===== config.mk =====
export PLATFORM = ihp-sg13g2
export DESIGN_NAME = imem_loader
export DESIGN_NICKNAME = d
export VERILOG_FILES = /design/src/rtl/imem_loader_pkg.sv /design/src/rtl/imem_loader_byte_assembler.sv /design/src/rtl/imem_loader.sv
export SDC_FILE = /design/constraint.sdc
export NUM_CORES = 1
export LEC_CHECK = 0
export ABC_CLOCK_PERIOD_IN_PS = 3800
export BUFFER_PORTS_ARGS = -buffer_cell sg13g2_buf_2
export CORE_MARGIN = 17
export CORE_UTILIZATION = 60
export DETAILED_ROUTE_END_ITERATION = 6
export PLACE_DENSITY = 0.87
export SYNTH_ARGS = -nofsm -noshare
export SYNTH_HDL_FRONTEND = slang
export SYNTH_SLANG_ARGS = --single-unit

===== constraint.sdc =====
create_clock -name clk -period 3.8 [get_ports clk]
set_input_delay 0.76 -clock clk [delete_from_list [all_inputs] [get_ports clk]]
set_output_delay 0.76 -clock clk [all_outputs]
set_load 0.05 [all_outputs]

===== src/rtl/imem_loader_pkg.sv =====
// Shared types and sizes for the instruction-memory loader.
// Latency: n/a (types and constants only).
// Backpressure: n/a.
//
// Holds the loader state encoding and the default memory geometry.
// The optional end-of-program checksum is enabled by the IMEM_LOADER_CHECKSUM_EN macro.
package imem_loader_pkg;

    localparam int IMEM_ADDR_W    = 6;
    localparam int IMEM_DEPTH     = 64;
    localparam int IMEM_DATA_W    = 32;
    localparam int BYTES_PER_WORD = IMEM_DATA_W / 8;

    typedef enum logic [2:0] {
        ST_IDLE,
        ST_RECV,
        ST_WRITE,
        ST_CHECK,
        ST_DONE
    } state_t;

endpackage


===== src/rtl/imem_loader_byte_assembler.sv =====
// Packs a byte stream into big-endian words (first byte lands in the top byte).
// Latency: word/word_valid are combinational with the byte that completes the word.
// Backpressure: none internally; the caller only asserts accept when it can take the byte.
//
// Ports:
//   clk, rst          clock, synchronous active-high reset
//   clr               restart assembly (drops any partial word and the running XOR)
//   accept, byte_in   one byte is taken on a clock edge when accept=1
//   word, word_valid  assembled word including this cycle's byte; valid on the last byte
//   xor_sum           running XOR of every accepted byte (only with IMEM_LOADER_CHECKSUM_EN)
module imem_loader_byte_assembler
    import imem_loader_pkg::*;
#(
    parameter int BPW = BYTES_PER_WORD
) (
    input  logic               clk,
    input  logic               rst,
    input  logic               clr,
    input  logic               accept,
    input  logic [7:0]         byte_in,
    output logic [BPW*8-1:0]   word,
    output logic               word_valid
`ifdef IMEM_LOADER_CHECKSUM_EN
    ,
    output logic [7:0]         xor_sum
`endif
);

    localparam int W     = BPW * 8;
    localparam int CNT_W = (BPW > 1) ? $clog2(BPW) : 1;
    localparam logic [CNT_W-1:0] LAST_BYTE = CNT_W'(BPW - 1);

    logic [W-1:0]     shift_q, shift_d;
    logic [CNT_W-1:0] cnt_q, cnt_d;
`ifdef IMEM_LOADER_CHECKSUM_EN
    logic [7:0]       xor_q, xor_d;
`endif

    always_comb begin
        shift_d    = shift_q;
        cnt_d      = cnt_q;
        word_valid = 1'b0;
`ifdef IMEM_LOADER_CHECKSUM_EN
        xor_d      = xor_q;
`endif
        if (clr) begin
            shift_d = '0;
            cnt_d   = '0;
`ifdef IMEM_LOADER_CHECKSUM_EN
            xor_d   = '0;
`endif
        end else if (accept) begin
            shift_d = {shift_q[W-9:0], byte_in};
`ifdef IMEM_LOADER_CHECKSUM_EN
            xor_d   = xor_q ^ byte_in;
`endif
            if (cnt_q == LAST_BYTE) begin
                cnt_d      = '0;
                word_valid = 1'b1;
            end else begin
                cnt_d = cnt_q + CNT_W'(1);
            end
        end
    end

    // Expose the post-shift value so the completed word can be registered
    // on the same edge that takes its last byte.
    assign word = shift_d;
`ifdef IMEM_LOADER_CHECKSUM_EN
    assign xor_sum = xor_q;
`endif

    always_ff @(posedge clk) begin
        if (rst) begin
            shift_q <= '0;
            cnt_q   <= '0;
`ifdef IMEM_LOADER_CHECKSUM_EN
            xor_q   <= '0;
`endif
        end else begin
            shift_q <= shift_d;
            cnt_q   <= cnt_d;
`ifdef IMEM_LOADER_CHECKSUM_EN
            xor_q   <= xor_d;
`endif
        end
    end

endmodule


===== src/rtl/imem_loader.sv =====
// Loads a program from a byte stream into instruction memory and holds the core until done.
// Latency: last byte of a word taken at edge N -> mem_we high for the cycle after N.
// Backpressure: in_ready is low outside RECV/CHECK (including every WRITE cycle); bytes wait.
//
// Ports:
//   clk, rst                  clock, synchronous active-high reset
//   start, word_count         begin a load of word_count words (IDLE/DONE only)
//   in_valid, in_byte, in_ready  byte stream handshake
//   mem_we, mem_addr, mem_wdata  instruction memory write port
//   core_hold, busy, done, error status (all registered)
// Optional: define IMEM_LOADER_CHECKSUM_EN to require a trailing XOR checksum byte.
module imem_loader
    import imem_loader_pkg::*;
#(
    parameter int ADDR_W = IMEM_ADDR_W,
    parameter int DATA_W = IMEM_DATA_W,
    parameter int DEPTH  = IMEM_DEPTH
) (
    input  logic              clk,
    input  logic              rst,
    input  logic              start,
    input  logic [ADDR_W:0]   word_count,
    input  logic              in_valid,
    input  logic [7:0]        in_byte,
    output logic              in_ready,
    output logic              mem_we,
    output logic [ADDR_W-1:0] mem_addr,
    output logic [DATA_W-1:0] mem_wdata,
    output logic              core_hold,
    output logic              busy,
    output logic              done,
    output logic              error
);

    localparam logic [ADDR_W:0] DEPTH_CNT = DEPTH[ADDR_W:0];

    state_t            state_q, state_d;
    logic [ADDR_W:0]   wc_q, wc_d;
    logic [ADDR_W:0]   word_cnt_q, word_cnt_d;
    logic              mem_we_q, mem_we_d;
    logic [ADDR_W-1:0] mem_addr_q, mem_addr_d;
    logic [DATA_W-1:0] mem_wdata_q, mem_wdata_d;
    logic              in_ready_q, in_ready_d;
    logic              core_hold_q, core_hold_d;
    logic              busy_q, busy_d;
    logic              done_q, done_d;
    logic              error_q, error_d;

    logic              can_start;
    logic              wc_valid;
    logic              start_ok;
    logic              asm_accept;
    logic [DATA_W-1:0] asm_word;
    logic              asm_word_vld;
`ifdef IMEM_LOADER_CHECKSUM_EN
    logic [7:0]        asm_xor;
`endif

    assign can_start  = (state_q == ST_IDLE) || (state_q == ST_DONE);
    assign wc_valid   = (word_count != '0) && (word_count <= DEPTH_CNT);
    assign start_ok   = start && can_start && wc_valid;
    // Program bytes only; the checksum byte in CHECK must not enter the assembler.
    assign asm_accept = in_valid && in_ready_q && (state_q == ST_RECV);

    imem_loader_byte_assembler #(
        .BPW        (DATA_W / 8)
    ) u_asm (
        .clk        (clk),
        .rst        (rst),
        .clr        (start_ok),
        .accept     (asm_accept),
        .byte_in    (in_byte),
        .word       (asm_word),
        .word_valid (asm_word_vld)
`ifdef IMEM_LOADER_CHECKSUM_EN
        ,
        .xor_sum    (asm_xor)
`endif
    );

    always_comb begin
        state_d     = state_q;
        wc_d        = wc_q;
        word_cnt_d  = word_cnt_q;
        mem_addr_d  = mem_addr_q;
        mem_wdata_d = mem_wdata_q;
        error_d     = error_q;

        case (state_q)
            ST_IDLE, ST_DONE: begin
                if (start) begin
                    if (wc_valid) begin
                        wc_d       = word_count;
                        word_cnt_d = '0;
                        mem_addr_d = '0;
                        error_d    = 1'b0;
                        state_d    = ST_RECV;
                    end else begin
                        // A rejected start also retracts a previous done.
                        error_d = 1'b1;
                        state_d = ST_IDLE;
                    end
                end
            end
            ST_RECV: begin
                if (asm_word_vld) begin
                    mem_wdata_d = asm_word;
                    state_d     = ST_WRITE;
                end
            end
            ST_WRITE: begin
                word_cnt_d = word_cnt_q + 1'b1;
                if (word_cnt_q + 1'b1 == wc_q) begin
                    // Last word: address stays on it, so it never wraps past DEPTH-1.
`ifdef IMEM_LOADER_CHECKSUM_EN
                    state_d = ST_CHECK;
`else
                    state_d = ST_DONE;
`endif
                end else begin
                    mem_addr_d = mem_addr_q + 1'b1;
                    state_d    = ST_RECV;
                end
            end
`ifdef IMEM_LOADER_CHECKSUM_EN
            ST_CHECK: begin
                if (in_valid && in_ready_q) begin
                    if (in_byte == asm_xor) begin
                        state_d = ST_DONE;
                    end else begin
                        error_d = 1'b1;
                        state_d = ST_IDLE;
                    end
                end
            end
`endif
            default: state_d = ST_IDLE;
        endcase

        // Status outputs are registered from the next state so they line up with it.
        mem_we_d    = (state_d == ST_WRITE);
        in_ready_d  = (state_d == ST_RECV) || (state_d == ST_CHECK);
        busy_d      = (state_d == ST_RECV) || (state_d == ST_WRITE) || (state_d == ST_CHECK);
        done_d      = (state_d == ST_DONE);
        core_hold_d = (state_d != ST_DONE);
    end

    always_ff @(posedge clk) begin
        if (rst) begin
            state_q     <= ST_IDLE;
            wc_q        <= '0;
            word_cnt_q  <= '0;
            mem_we_q    <= 1'b0;
            mem_addr_q  <= '0;
            mem_wdata_q <= '0;
            in_ready_q  <= 1'b0;
            core_hold_q <= 1'b1;
            busy_q      <= 1'b0;
            done_q      <= 1'b0;
            error_q     <= 1'b0;
        end else begin
            state_q     <= state_d;
            wc_q        <= wc_d;
            word_cnt_q  <= word_cnt_d;
            mem_we_q    <= mem_we_d;
            mem_addr_q  <= mem_addr_d;
            mem_wdata_q <= mem_wdata_d;
            in_ready_q  <= in_ready_d;
            core_hold_q <= core_hold_d;
            busy_q      <= busy_d;
            done_q      <= done_d;
            error_q     <= error_d;
        end
    end

    assign in_ready  = in_ready_q;
    assign mem_we    = mem_we_q;
    assign mem_addr  = mem_addr_q;
    assign mem_wdata = mem_wdata_q;
    assign core_hold = core_hold_q;
    assign busy      = busy_q;
    assign done      = done_q;
    assign error     = error_q;

endmodule


===== ihp-sg13g2_excerpts/config.mk =====
# From ihp-sg13g2/config.mk (excerpt)
# A value set with ?= is a default, which the design's own settings replace.
export DONT_USE_CELLS += \
sg13g2_lgcp_1 \
sg13g2_sighold \
sg13g2_slgcp_1 \
sg13g2_dfrbp_2
export MIN_ROUTING_LAYER    ?= Metal2
export MAX_ROUTING_LAYER    ?= Metal5

===== ihp-sg13g2_excerpts/tech.lef =====
# From ihp-sg13g2/lef/sg13g2_tech.lef (excerpt)
LAYER Metal2
  TYPE ROUTING ;
  DIRECTION VERTICAL ;
  PITCH 0.48 ;
  WIDTH 0.20 ;
END Metal2
LAYER Metal3
  TYPE ROUTING ;
  DIRECTION HORIZONTAL ;
  PITCH 0.42 ;
  WIDTH 0.20 ;
END Metal3
LAYER Metal4
  TYPE ROUTING ;
  DIRECTION VERTICAL ;
  PITCH 0.48 ;
  WIDTH 0.20 ;
END Metal4
LAYER Metal5
  TYPE ROUTING ;
  DIRECTION HORIZONTAL ;
  PITCH 0.42 ;
  WIDTH 0.20 ;
END Metal5
# From ihp-sg13g2/lef/sg13g2_stdcell.lef (excerpt)
SITE CoreSite
  CLASS CORE ;
  SIZE 0.48 BY 3.78 ;
END CoreSite

===== ihp-sg13g2_excerpts/setRC.tcl =====
# From ihp-sg13g2/setRC.tcl (excerpt)
# kohm/um and pF/um, for estimates until the routed wires are extracted.
set_layer_rc -layer Metal2 -resistance 2.53519E-03 -capacitance 1.69121E-04
set_layer_rc -layer Metal3 -resistance 1.54329E-03 -capacitance 1.82832E-04
set_layer_rc -layer Metal4 -resistance 6.31424E-04 -capacitance 1.66454E-04
set_layer_rc -layer Metal5 -resistance 6.84051E-04 -capacitance 8.57431E-05
set_wire_rc -signal -resistance 2.07259E-03 -capacitance 1.73072E-04
set_wire_rc -clock -resistance 2.48603E-03 -capacitance 1.44812E-04

===== ihp-sg13g2_excerpts/cells.lib =====
/* An excerpt, not the whole library; the values are those that the flow read. Cells: for some kinds
   of gate, the type with the most total area after synthesis of the first run. Some cells of the
   worst setup path after layout of the first run are included. Some of that path's arcs have their
   delay table, with only the index points near the path's slews and loads. Where several tables fit
   an arc's edges, the slowest sets its delay; tables that set no delay on this path are left out.
   The other tables are samples, cut to their first index points. Everything else is left out. */
/* ihp-sg13g2/lib/sg13g2_stdcell_typ_1p20V_25C.lib */
library (sg13g2_stdcell_typ_1p20V_25C) {
  delay_model : table_lookup;
  capacitive_load_unit (1,pf);
  leakage_power_unit : "1pW";
  time_unit : "1ns";
  voltage_unit : "1V";
  nom_temperature : 25;
  nom_voltage : 1.2;
  operating_conditions (sg13g2_stdcell_typ_1p20V_25C) {
    process : 1;
    temperature : 25;
    voltage : 1.2;
  }
  lu_table_template (TIMING_DELAY_7x7ds1) {
    variable_1 : input_net_transition;
    variable_2 : total_output_net_capacitance;
  }
  power_lut_template (passive_POWER_7x1ds1) {
    variable_1 : input_transition_time;
  }
  cell (sg13g2_a21oi_1) {
    area : 9.072;
    cell_leakage_power : 114.477;
    pin (Y) {
      direction : "output";
      function : "!((A1*A2)+B1)";
      max_capacitance : 0.3;
      timing () {
        related_pin : "B1";
        timing_sense : negative_unate;
        timing_type : combinational;
        when : "(A1 * !A2)";
        cell_fall (TIMING_DELAY_7x7ds1) {
          index_1 ("0.0966, 0.174, 0.3294");
          index_2 ("0.001, 0.0234");
          values ( \
            "0.0440485, 0.120523", \
            "0.0556424, 0.155019", \
            "0.0705636, 0.206756" \
          );
        }
      }
    }
    pin (A1) {
      direction : "input";
      capacitance : 0.00301392;
      rise_capacitance : 0.00298592;
      fall_capacitance : 0.00304192;
    }
    pin (A2) {
      direction : "input";
      capacitance : 0.00304949;
      rise_capacitance : 0.00309582;
      fall_capacitance : 0.00300316;
    }
    pin (B1) {
      direction : "input";
      capacitance : 0.00287829;
      rise_capacitance : 0.0029488;
      fall_capacitance : 0.00280779;
    }
  }
  cell (sg13g2_buf_1) {
    area : 7.2576;
    pin (X) {
      direction : "output";
      function : "A";
      max_capacitance : 0.3;
      timing () {
        related_pin : "A";
        timing_sense : positive_unate;
        timing_type : combinational;
        cell_rise (TIMING_DELAY_7x7ds1) {
          index_1 ("0.0186, 0.0966, 0.174");
          index_2 ("0.0234, 0.039");
          values ( \
            "0.115315, 0.158891", \
            "0.149228, 0.192875", \
            "0.170779, 0.214343" \
          );
        }
      }
    }
    pin (A) {
      direction : "input";
      capacitance : 0.00226339;
      rise_capacitance : 0.00229273;
      fall_capacitance : 0.00223405;
    }
  }
  cell (sg13g2_dfrbpq_1) {
    area : 48.9888;
    cell_leakage_power : 510.516;
    pin (Q) {
      direction : "output";
      function : "IQ";
      max_capacitance : 0.3;
    }
    pin (CLK) {
      direction : "input";
      capacitance : 0.00276968;
      rise_capacitance : 0.00296935;
      fall_capacitance : 0.00253673;
      internal_power () {
        rise_power (passive_POWER_7x1ds1) {
          index_1 ("0.0186, 0.0966");
          values ( \
            "0.0110468, 0.0106605" \
          );
        }
      }
    }
    pin (D) {
      direction : "input";
      capacitance : 0.00141962;
      rise_capacitance : 0.00140953;
      fall_capacitance : 0.00142972;
    }
    pin (RESET_B) {
      direction : "input";
      capacitance : 0.00508666;
      rise_capacitance : 0.00509659;
      fall_capacitance : 0.00507838;
    }
    ff (IQ,IQN) {
      clear : "RESET_B'";
      clocked_on : "CLK";
      next_state : "D";
    }
  }
  cell (sg13g2_nand2_1) {
    area : 7.2576;
    cell_leakage_power : 81.2456;
    pin (Y) {
      direction : "output";
      function : "!(A*B)";
      max_capacitance : 0.3;
    }
    pin (A) {
      direction : "input";
      capacitance : 0.00288593;
      rise_capacitance : 0.00292764;
      fall_capacitance : 0.00284422;
    }
    pin (B) {
      direction : "input";
      capacitance : 0.00297812;
      rise_capacitance : 0.00309603;
      fall_capacitance : 0.0028602;
    }
  }
  cell (sg13g2_nand3b_1) {
    area : 12.7008;
    pin (Y) {
      direction : "output";
      function : "!(!A_N*B*C)";
      max_capacitance : 0.3;
      timing () {
        related_pin : "B";
        timing_sense : negative_unate;
        timing_type : combinational;
        cell_fall (TIMING_DELAY_7x7ds1) {
          index_1 ("0.0966, 0.174");
          index_2 ("0.001, 0.0234, 0.039");
          values ( \
            "0.0810279, 0.225939, 0.319727", \
            "0.0980159, 0.25704, 0.352557" \
          );
        }
      }
    }
    pin (A_N) {
      direction : "input";
      capacitance : 0.00222256;
      rise_capacitance : 0.00225252;
      fall_capacitance : 0.00219259;
    }
    pin (B) {
      direction : "input";
      capacitance : 0.00297309;
      rise_capacitance : 0.00307879;
      fall_capacitance : 0.00286738;
    }
    pin (C) {
      direction : "input";
      capacitance : 0.00298984;
      rise_capacitance : 0.00311115;
      fall_capacitance : 0.00286853;
    }
  }
  cell (sg13g2_o21ai_1) {
    area : 9.072;
    pin (Y) {
      direction : "output";
      function : "!((A1+A2)*B1)";
      max_capacitance : 0.3;
      timing () {
        related_pin : "A2";
        timing_sense : negative_unate;
        timing_type : combinational;
        cell_rise (TIMING_DELAY_7x7ds1) {
          index_1 ("0.0186, 0.0966");
          index_2 ("0.001, 0.0234");
          values ( \
            "0.0584838, 0.216364", \
            "0.0878974, 0.251992" \
          );
        }
      }
    }
    pin (A1) {
      direction : "input";
      capacitance : 0.00337155;
      rise_capacitance : 0.00346418;
      fall_capacitance : 0.00327892;
    }
    pin (A2) {
      direction : "input";
      capacitance : 0.0033406;
      rise_capacitance : 0.00352754;
      fall_capacitance : 0.00315366;
    }
    pin (B1) {
      direction : "input";
      capacitance : 0.00320963;
      rise_capacitance : 0.00329962;
      fall_capacitance : 0.00311964;
    }
  }
  cell (sg13g2_or4_1) {
    area : 14.5152;
    pin (X) {
      direction : "output";
      function : "(A+B+C+D)";
      max_capacitance : 0.3;
      timing () {
        related_pin : "A";
        timing_sense : positive_unate;
        timing_type : combinational;
        cell_fall (TIMING_DELAY_7x7ds1) {
          index_1 ("0.0186, 0.0966, 0.174");
          index_2 ("0.001, 0.0234, 0.039");
          values ( \
            "0.186325, 0.273292, 0.314355", \
            "0.21251, 0.299456, 0.341238", \
            "0.231399, 0.318971, 0.360401" \
          );
        }
      }
    }
    pin (A) {
      direction : "input";
      capacitance : 0.00258785;
      rise_capacitance : 0.00260102;
      fall_capacitance : 0.00257468;
    }
    pin (B) {
      direction : "input";
      capacitance : 0.00249715;
      rise_capacitance : 0.00253225;
      fall_capacitance : 0.00246206;
    }
    pin (C) {
      direction : "input";
      capacitance : 0.00246439;
      rise_capacitance : 0.00251537;
      fall_capacitance : 0.00241342;
    }
    pin (D) {
      direction : "input";
      capacitance : 0.00238229;
      rise_capacitance : 0.00248657;
      fall_capacitance : 0.00227801;
    }
  }
  cell (sg13g2_xnor2_1) {
    area : 14.5152;
    cell_leakage_power : 194.767;
    pin (Y) {
      direction : "output";
      function : "!(A^B)";
      max_capacitance : 0.3;
    }
    pin (A) {
      direction : "input";
      capacitance : 0.00562179;
      rise_capacitance : 0.00565498;
      fall_capacitance : 0.0055886;
    }
    pin (B) {
      direction : "input";
      capacitance : 0.00508831;
      rise_capacitance : 0.00510961;
      fall_capacitance : 0.00506701;
    }
  }
}

## Use of the excerpt's cells after synthesis of the first run

Cells by type:

| cell type | number | area of all instances (µm²) |
|---|---|---|
| dfrbpq_1 | 84 | 4115.1 |
| nand2_1 | 127 | 921.7 |
| a21oi_1 | 67 | 607.8 |
| xnor2_1 | 11 | 159.7 |
| o21ai_1 | 15 | 136.1 |
| buf_1 | 14 | 101.6 |
| nand3b_1 | 4 | 50.8 |
| or4_1 | 1 | 14.5 |
| other types (23) | 98 | 1061.3 |
| all cells | 421 | 7168.6 |

## Slew, load and delay along the final worst setup path of the first run

Loads are pin plus wire capacitance. Wire resistance can move a delay away from a plain table lookup.

| launch | value |
|---|---|
| path type | in2reg |
| arrival at the input port | 0.7600 ns |

Arcs:

| cell type | arc | edges | wire delay to the input (ns) | slew at the input (ns) | fanout | load (pF) | arc delay (ns) |
|---|---|---|---|---|---|---|---|
| buf_2 | A to X | fall to fall | 0.0000 | 0.0000 | 2 | 0.0069 | 0.0602 |
| or4_1 | A to X | fall to fall | 0.0001 | 0.0231 | 3 | 0.0119 | 0.2300 |
| o21ai_1 | A2 to Y | fall to rise | 0.0002 | 0.0694 | 1 | 0.0062 | 0.1149 |
| nand3b_1 | B to Y | rise to fall | 0.0000 | 0.0997 | 2 | 0.0104 | 0.1427 |
| nand2_2 | B to Y | fall to rise | 0.0001 | 0.1135 | 2 | 0.0103 | 0.0696 |
| buf_1 | A to X | rise to rise | 0.0001 | 0.0501 | 8 | 0.0335 | 0.1569 |
| buf_1 | A to X | rise to rise | 0.0005 | 0.1420 | 7 | 0.0309 | 0.1824 |
| buf_1 | A to X | rise to rise | 0.0006 | 0.1321 | 8 | 0.0385 | 0.2008 |
| a21oi_1 | B1 to Y | rise to fall | 0.0010 | 0.1626 | 1 | 0.0060 | 0.0752 |

| at the end point | value |
|---|---|
| arrival time | 1.9954 ns |
| required time | 4.0098 ns |
| path slack | 2.0143 ns |

==> flow_summary.ini, run 1 <==
[outcome]
status = finished with violations
violations = max-fanout violations

[timing]
period_minus_slack_ns = 1.79
fin_crit_sh_pct = 47.0
max_freq_mhz = 560
clock_skew_ns = 0.00354
worst_slew_pin_slew_ns = 0.390
hold_viol_final = 0
setup_violations = 0
finalMaxSlewViolations = 0
rsz0062_at_grt = false
drv_fanout = 1
max-slew-margin-rel_pct = 84.4
fin_tns_setup_ns = 0

[hold_path]
hold_path.class = register to register

[critical_path]
crit_required_ns = 4.01
crit_path_start = word_count[0]
critPathMaxFanout = 8
cp.arrival_ns = 2.00
r2r_end = mem_wdata[6]
r2r_slack_ns = 2.20
cp-start-kind = primary input
worstSetupEndpointType = register
worstSetupPathType = primary input to register
rr_worst_depth = 8
crit_path_end = u_asm.shift_q[2]
r2r-start = state_q[0]

[routing]
vias = 3203
drtIter0Drc = 289
metal4_length_um = 409
highest_layer = Metal4
viasPerCell = 5.36
wl_um = 12100
first_pass_iters = 4
dr_wl_metal3_um = 5110
drc = 0
wire_per_inst_um = 20.3
ant_nets = 0
drt-metal2-wl_um = 6630

[grt]
grt_max_degree = 17
overflow = 0
grt_usage_pct = 8.53
first_global_vias = 3342
grt_first_pass_wirelength_um = 20000
grt_antenna_before_repair = 0

[final_layout]
fill_cells = 522
final_cells = 598
drive_gt1_share_pct = 14.7
syn_to_final_growth_pct = 21.5
antenna_cells = 0
fin_nets = 607

[die]
rows = 28
die_w_um = 143
io_pins = 63
core_area_mm2 = 0.0115
taps = 0
start_util_pct = 62.2
die_y_um = 143
die_area_mm2 = 0.0205

[clock_network]
cts_resized = 0
cts_setup_buffers = 0
clk_latency_ns = 0.34
cts_tree = done
holdBufCountCts = 0
cts.clk_slew.worst_paths_ns = 0.03
htree_levels = 4
ctsRootBufferMaster = buf_4
ctsLongestPathBuffers = 2
numCtsBuffers = 17
clkSinkCount = 84

[synth]
avgSynthCellArea_um2 = 17.0
ys_ff_latch = 84
synth.cell_area_mm2 = 0.00717
yosysUniqueCellTypes = 31
yosysWarnings = 1
yosysSeqAreaShare_pct = 57.4
synthCells = 421

[pwr]
leakage_nw = 220
p_per_area_mw_per_mm2 = 210
peakVddDrop_uv = 2250
power_mw = 1.83

[place]
routabilityCongestion = 0.506
place_inst = 569
numPortBuffers = 62
hpwl_um = 9640

[run]
cap_violations = 0
[stage by stage]
step	cell area (um2)	hold slack, ns	util, %	worst slack, ns
2_1_floorplan	7770	0.268	-	2.08
3_3_place_gp	8250	0.282	71.5	1.77
3_5_place_dp	8250	0.286	71.5	1.69
4_1_cts	8710	0.294	75.5	2.04
5_1_grt	8710	0.313	75.5	1.93
6_report	8710	0.296	75.5	2.01
[how the worst min path moves through the flow]
stage,cells past startpoint,startpoint,to
2_1_floorplan,2,u_asm.shift_q[23],mem_wdata[31]
3_3_place_gp,2,mem_wdata[19],mem_wdata[19]
3_5_place_dp,2,u_asm.shift_q[18],mem_wdata[26]
4_1_cts,2,u_asm.shift_q[18],mem_wdata[26]
5_1_grt,2,mem_wdata[15],mem_wdata[15]
6_report,2,u_asm.shift_q[18],mem_wdata[26]
[cell families after synthesis]
kind of cell	after synthesis	share of synthesized area, %
AND/OR/NAND/NOR	194	22.0
AO/OA/AOI/OAI	86	11.0
flip-flops	84	57.4
buffers and inverters	36	4.91
XOR/XNOR	12	2.43
multiplexers	8	2.18
other	1	0.101
[worst max-delay path, stage by stage]
cell	delay, ns
buf_2	0.06
or4_1	0.23
o21ai_1	0.11
nand3b_1	0.14
nand2_2	0.07
buf_1	0.16
buf_1	0.18
buf_1	0.20
a21oi_1	0.08
[Yosys cell counts]
master	number	share of area [%]
and4_1	1	0.20
nand2_2	2	0.30
nand3b_1	4	0.71
nand2_1	127	13
nor2_1	14	1.4
a21oi_1	67	8.5
and2_1	14	1.8
nand2b_1	5	0.63
nand3_1	4	0.51
or3_1	2	0.35
buf_2	6	0.76
a22oi_1	3	0.45
or2_1	1	0.13
mux2_1	2	0.51
mux2_2	6	1.7
buf_4	4	0.81
xor2_1	1	0.20
and3_1	3	0.53
tiehi	1	0.10
dfrbpq_1	84	57
nor3_1	5	0.63
inv_1	8	0.61
nor3_2	1	0.23
o21ai_1	15	1.9
nor2b_1	1	0.13
buf_8	4	1.3
or4_1	1	0.20
xnor2_1	11	2.2
nand4_1	9	1.4
a21o_1	1	0.18
buf_1	14	1.4
[cells in the final DEF, fill, tap and decap left out, drive strengths merged, types with 2 or more instances in the layout]
cell type  instances
nand3              4
mux2               8
xnor2             11
nand4              9
nor3               6
nand3b             4
nand2            129
and3               3
a22oi              3
buf              110
inv               20
dfrbpq            84
nand2b             5
nor2              14
tiehi             84
and2              14
o21ai             15
or3                2
a21oi             67
[flip-flops by register name, indices dropped and copies added (netlist names), 2 cells and up]
register and count:
mem_wdata 32, u_asm.shift_q 24, wc_q 7, word_cnt_q 7, mem_addr 6, state_q 3, u_asm.cnt_q 2
[layer usage]
metal / vias to the layer above / GRT usage [%]
Metal5: - / 0
Metal3: 83 / 12.6
Metal1: 1715 / -
Metal4: 0 / 0.227
Metal2: 1405 / 22.4
[final cells by class]
| class | count | area (um2) | area share, % |
|---|---|---|---|
| Clock inverter | 12 | 65.3 | 0.750 |
| Multi-Input combinational cell | 300 | 2690 | 30.9 |
| Inverter | 8 | 43.5 | 0.500 |
| Tie cell | 84 | 610 | 7.00 |
| Clock buffer | 17 | 392 | 4.50 |
| Sequential cell | 84 | 4120 | 47.3 |
| Timing Repair Buffer | 93 | 787 | 9.04 |
[power by group]
group,total [mW],internal (mW),switching (mW)
sequential,1.21,1.20,0.00422
combinational,0.0639,0.0220,0.0418
clock,0.557,0.327,0.230
total,1.83,1.55,0.276
Note: power is estimated with default switching activity, not from simulation.
==> run 2: changes to the inputs <==
--- a/config.mk
+++ b/config.mk
@@ -5,12 +5,12 @@
 export SDC_FILE = /design/constraint.sdc
 export NUM_CORES = 1
 export LEC_CHECK = 0
-export ABC_CLOCK_PERIOD_IN_PS = 3800
+export ABC_CLOCK_PERIOD_IN_PS = 1650
 export BUFFER_PORTS_ARGS = -buffer_cell sg13g2_buf_2
 export CORE_MARGIN = 17
-export CORE_UTILIZATION = 60
+export CORE_UTILIZATION = 56
 export DETAILED_ROUTE_END_ITERATION = 6
-export PLACE_DENSITY = 0.87
+export PLACE_DENSITY = 0.82
 export SYNTH_ARGS = -nofsm -noshare
 export SYNTH_HDL_FRONTEND = slang
 export SYNTH_SLANG_ARGS = --single-unit
==> constraint.sdc (replaced) <==
create_clock -name clk -period 1.65 [get_ports clk]
set_input_delay 0.33 -clock clk [delete_from_list [all_inputs] [get_ports clk]]
set_output_delay 0.33 -clock clk [all_outputs]
set_load 0.05 [all_outputs]
==> flow_summary.ini, run 2 (same netlist as run 1, synthesis figures left out) <==
[clock_network]
holdBufCountCts = 0
cts_setup_buffers = 0
cts_resized = 0
numCtsBuffers = 17
cts_tree = done
htree_levels = 4
clk_latency_ns = 0.34
ctsRootBufferMaster = buf_4
cts.clk_slew.worst_paths_ns = 0.04
clkSinkCount = 84
ctsLongestPathBuffers = 2

[critical_path]
worstSetupPathType = register to register
r2r-start = word_cnt_q[2]
crit_required_ns = 1.87
rr_worst_depth = 7
r2r_end = mem_addr[2]
crit_chain = and4_1 > nand3_1 > xnor2_1 > nand4_1 > buf_1 > a22oi_1 > o21ai_1
critPathSlowestCell = dfrbpq_1
critPathMaxFanout = 6
r2r_slack_ns = 0.19
max_stage_delay_ns = 0.25
cp-start-kind = register
worstSetupEndpointType = register
cp.arrival_ns = 1.68

[routing]
highest_layer = Metal5
ant_nets = 0
wire_per_inst_um = 21.0
viasPerCell = 5.38
metal4_length_um = 377
drt-metal2-wl_um = 6990
first_pass_iters = 4
drtIter0Drc = 208
drc = 0
wl_um = 12600
vias = 3233
dr_wl_metal3_um = 5240

[grt]
overflow = 0
grt_first_pass_wirelength_um = 20300
grt_max_degree = 17
grt_usage_pct = 8.27
grt_antenna_before_repair = 0
first_global_vias = 3233

[timing]
finalMaxSlewViolations = 0
fin_tns_setup_ns = 0
clock_skew_ns = 0.00437
worst_slew_pin_slew_ns = 0.364
drv_fanout = 1
rsz0062_at_grt = false
hold_viol_final = 0
max_freq_mhz = 686
max-slew-margin-rel_pct = 85.5
period_minus_slack_ns = 1.46
fin_crit_sh_pct = 88.3
setup_violations = 0

[pwr]
pwr-share-seq_pct = 66.0
leakage_nw = 271
p_int_mw = 3.58
p_clk_share_pct = 30.5
switchingPower_mw = 0.639
p_sw_share_pct = 15.2
peakVddDrop_uv = 7910
power_frac_comb_pct = 3.5
p_per_area_mw_per_mm2 = 483

[final_layout]
layout_common_cells = nand2_1, dfrbpq_1, tiehi
fin_nets = 610
fin_area_mm2 = 0.00873
final_cells = 601
drive_gt1_share_pct = 15.1
antenna_cells = 0
syn_to_final_growth_pct = 21.8
fill_cells = 576
final_common_cell = nand2_1
largest_reg_flops = 32

[die]
core_area_mm2 = 0.0124
io_pins = 63
rows = 29
die_y_um = 147
die_w_um = 147
taps = 0
die_area_mm2 = 0.0217
start_util_pct = 58.0

[outcome]
status = finished with violations
violations = max-fanout violations

[hold_path]
hold_path_end = u_asm.shift_q[3]
hold_path.class = primary input to register
min-delay-start = in_byte[3]
hold_depth = 3

[place]
dpl_cell_area_mm2 = 0.00828
place_inst = 572
numPortBuffers = 62
hpwl_um = 10100
routabilityCongestion = 0.514

[run]
cap_violations = 0
run 2: changes by cell type in the layout (fill, tap and decap cells not counted), sizes merged:
cell	previous run	this run
buf	110	113
run 2: layout make-up:
type	count	area, um2	share of cell area, %
tie	84	610	6.98
inverter	8	43.5	0.499
clock inverter	12	65.3	0.748
sequential	84	4120	47.1
clock buffer	17	392	4.49
multi-input combinational	300	2690	30.8
timing repair buffer	96	815	9.33
run 2: per-layer routing:
layer	GRT usage [%]	vias up
Metal1	-	1731
Metal2	22.0	1411
Metal3	12.2	89
Metal4	0.0212	2
Metal5	0	-
run 2: critical path, delay by kind of cell (launching register included):
kind,cells,cell delay (ns)
compound gates,2,0.17
xor+xnor,1,0.11
buf+inv,1,0.17
flops,1,0.25
simple gates,3,0.65
run 2: power by group through the flow:
stage | Combinational (mW) | Clock [mW] | Sequential, mW
2_1_floorplan | 0.102 | 0 | 2.82
3_3_place_gp | 0.140 | 0 | 2.81
3_5_place_dp | 0.145 | 0 | 2.81
4_1_cts | 0.145 | 1.31 | 2.78
5_1_grt | 0.168 | 1.39 | 2.78
6_report | 0.149 | 1.28 | 2.78
run 2: per-stage QoR:
step	hold WS [ns]	total power [mW]	utilization (%)	setup WS [ns]
after floorplan	0.268	2.92	-	0.360
after global placement	0.283	2.95	66.9	0.225
after detailed placement	0.287	2.96	66.9	0.150
after CTS	0.158	4.24	70.6	0.209
after global routing	0.153	4.34	70.6	0.0599
final	0.175	4.22	70.6	0.193
run 2: how the worst max path moves through the flow:
stage                     cells past startpoint             to           from  slack [ns]
final                                         7    mem_addr[2]  word_cnt_q[2]        0.19
after global routing                          7    mem_addr[2]  word_cnt_q[2]        0.06
after CTS                                     7    mem_addr[2]  word_cnt_q[2]        0.21
after detailed placement                      7        wc_q[1]  word_count[0]        0.15
after global placement                        7        wc_q[1]  word_count[0]        0.22
after floorplan                               8  word_cnt_q[4]  word_count[0]        0.36
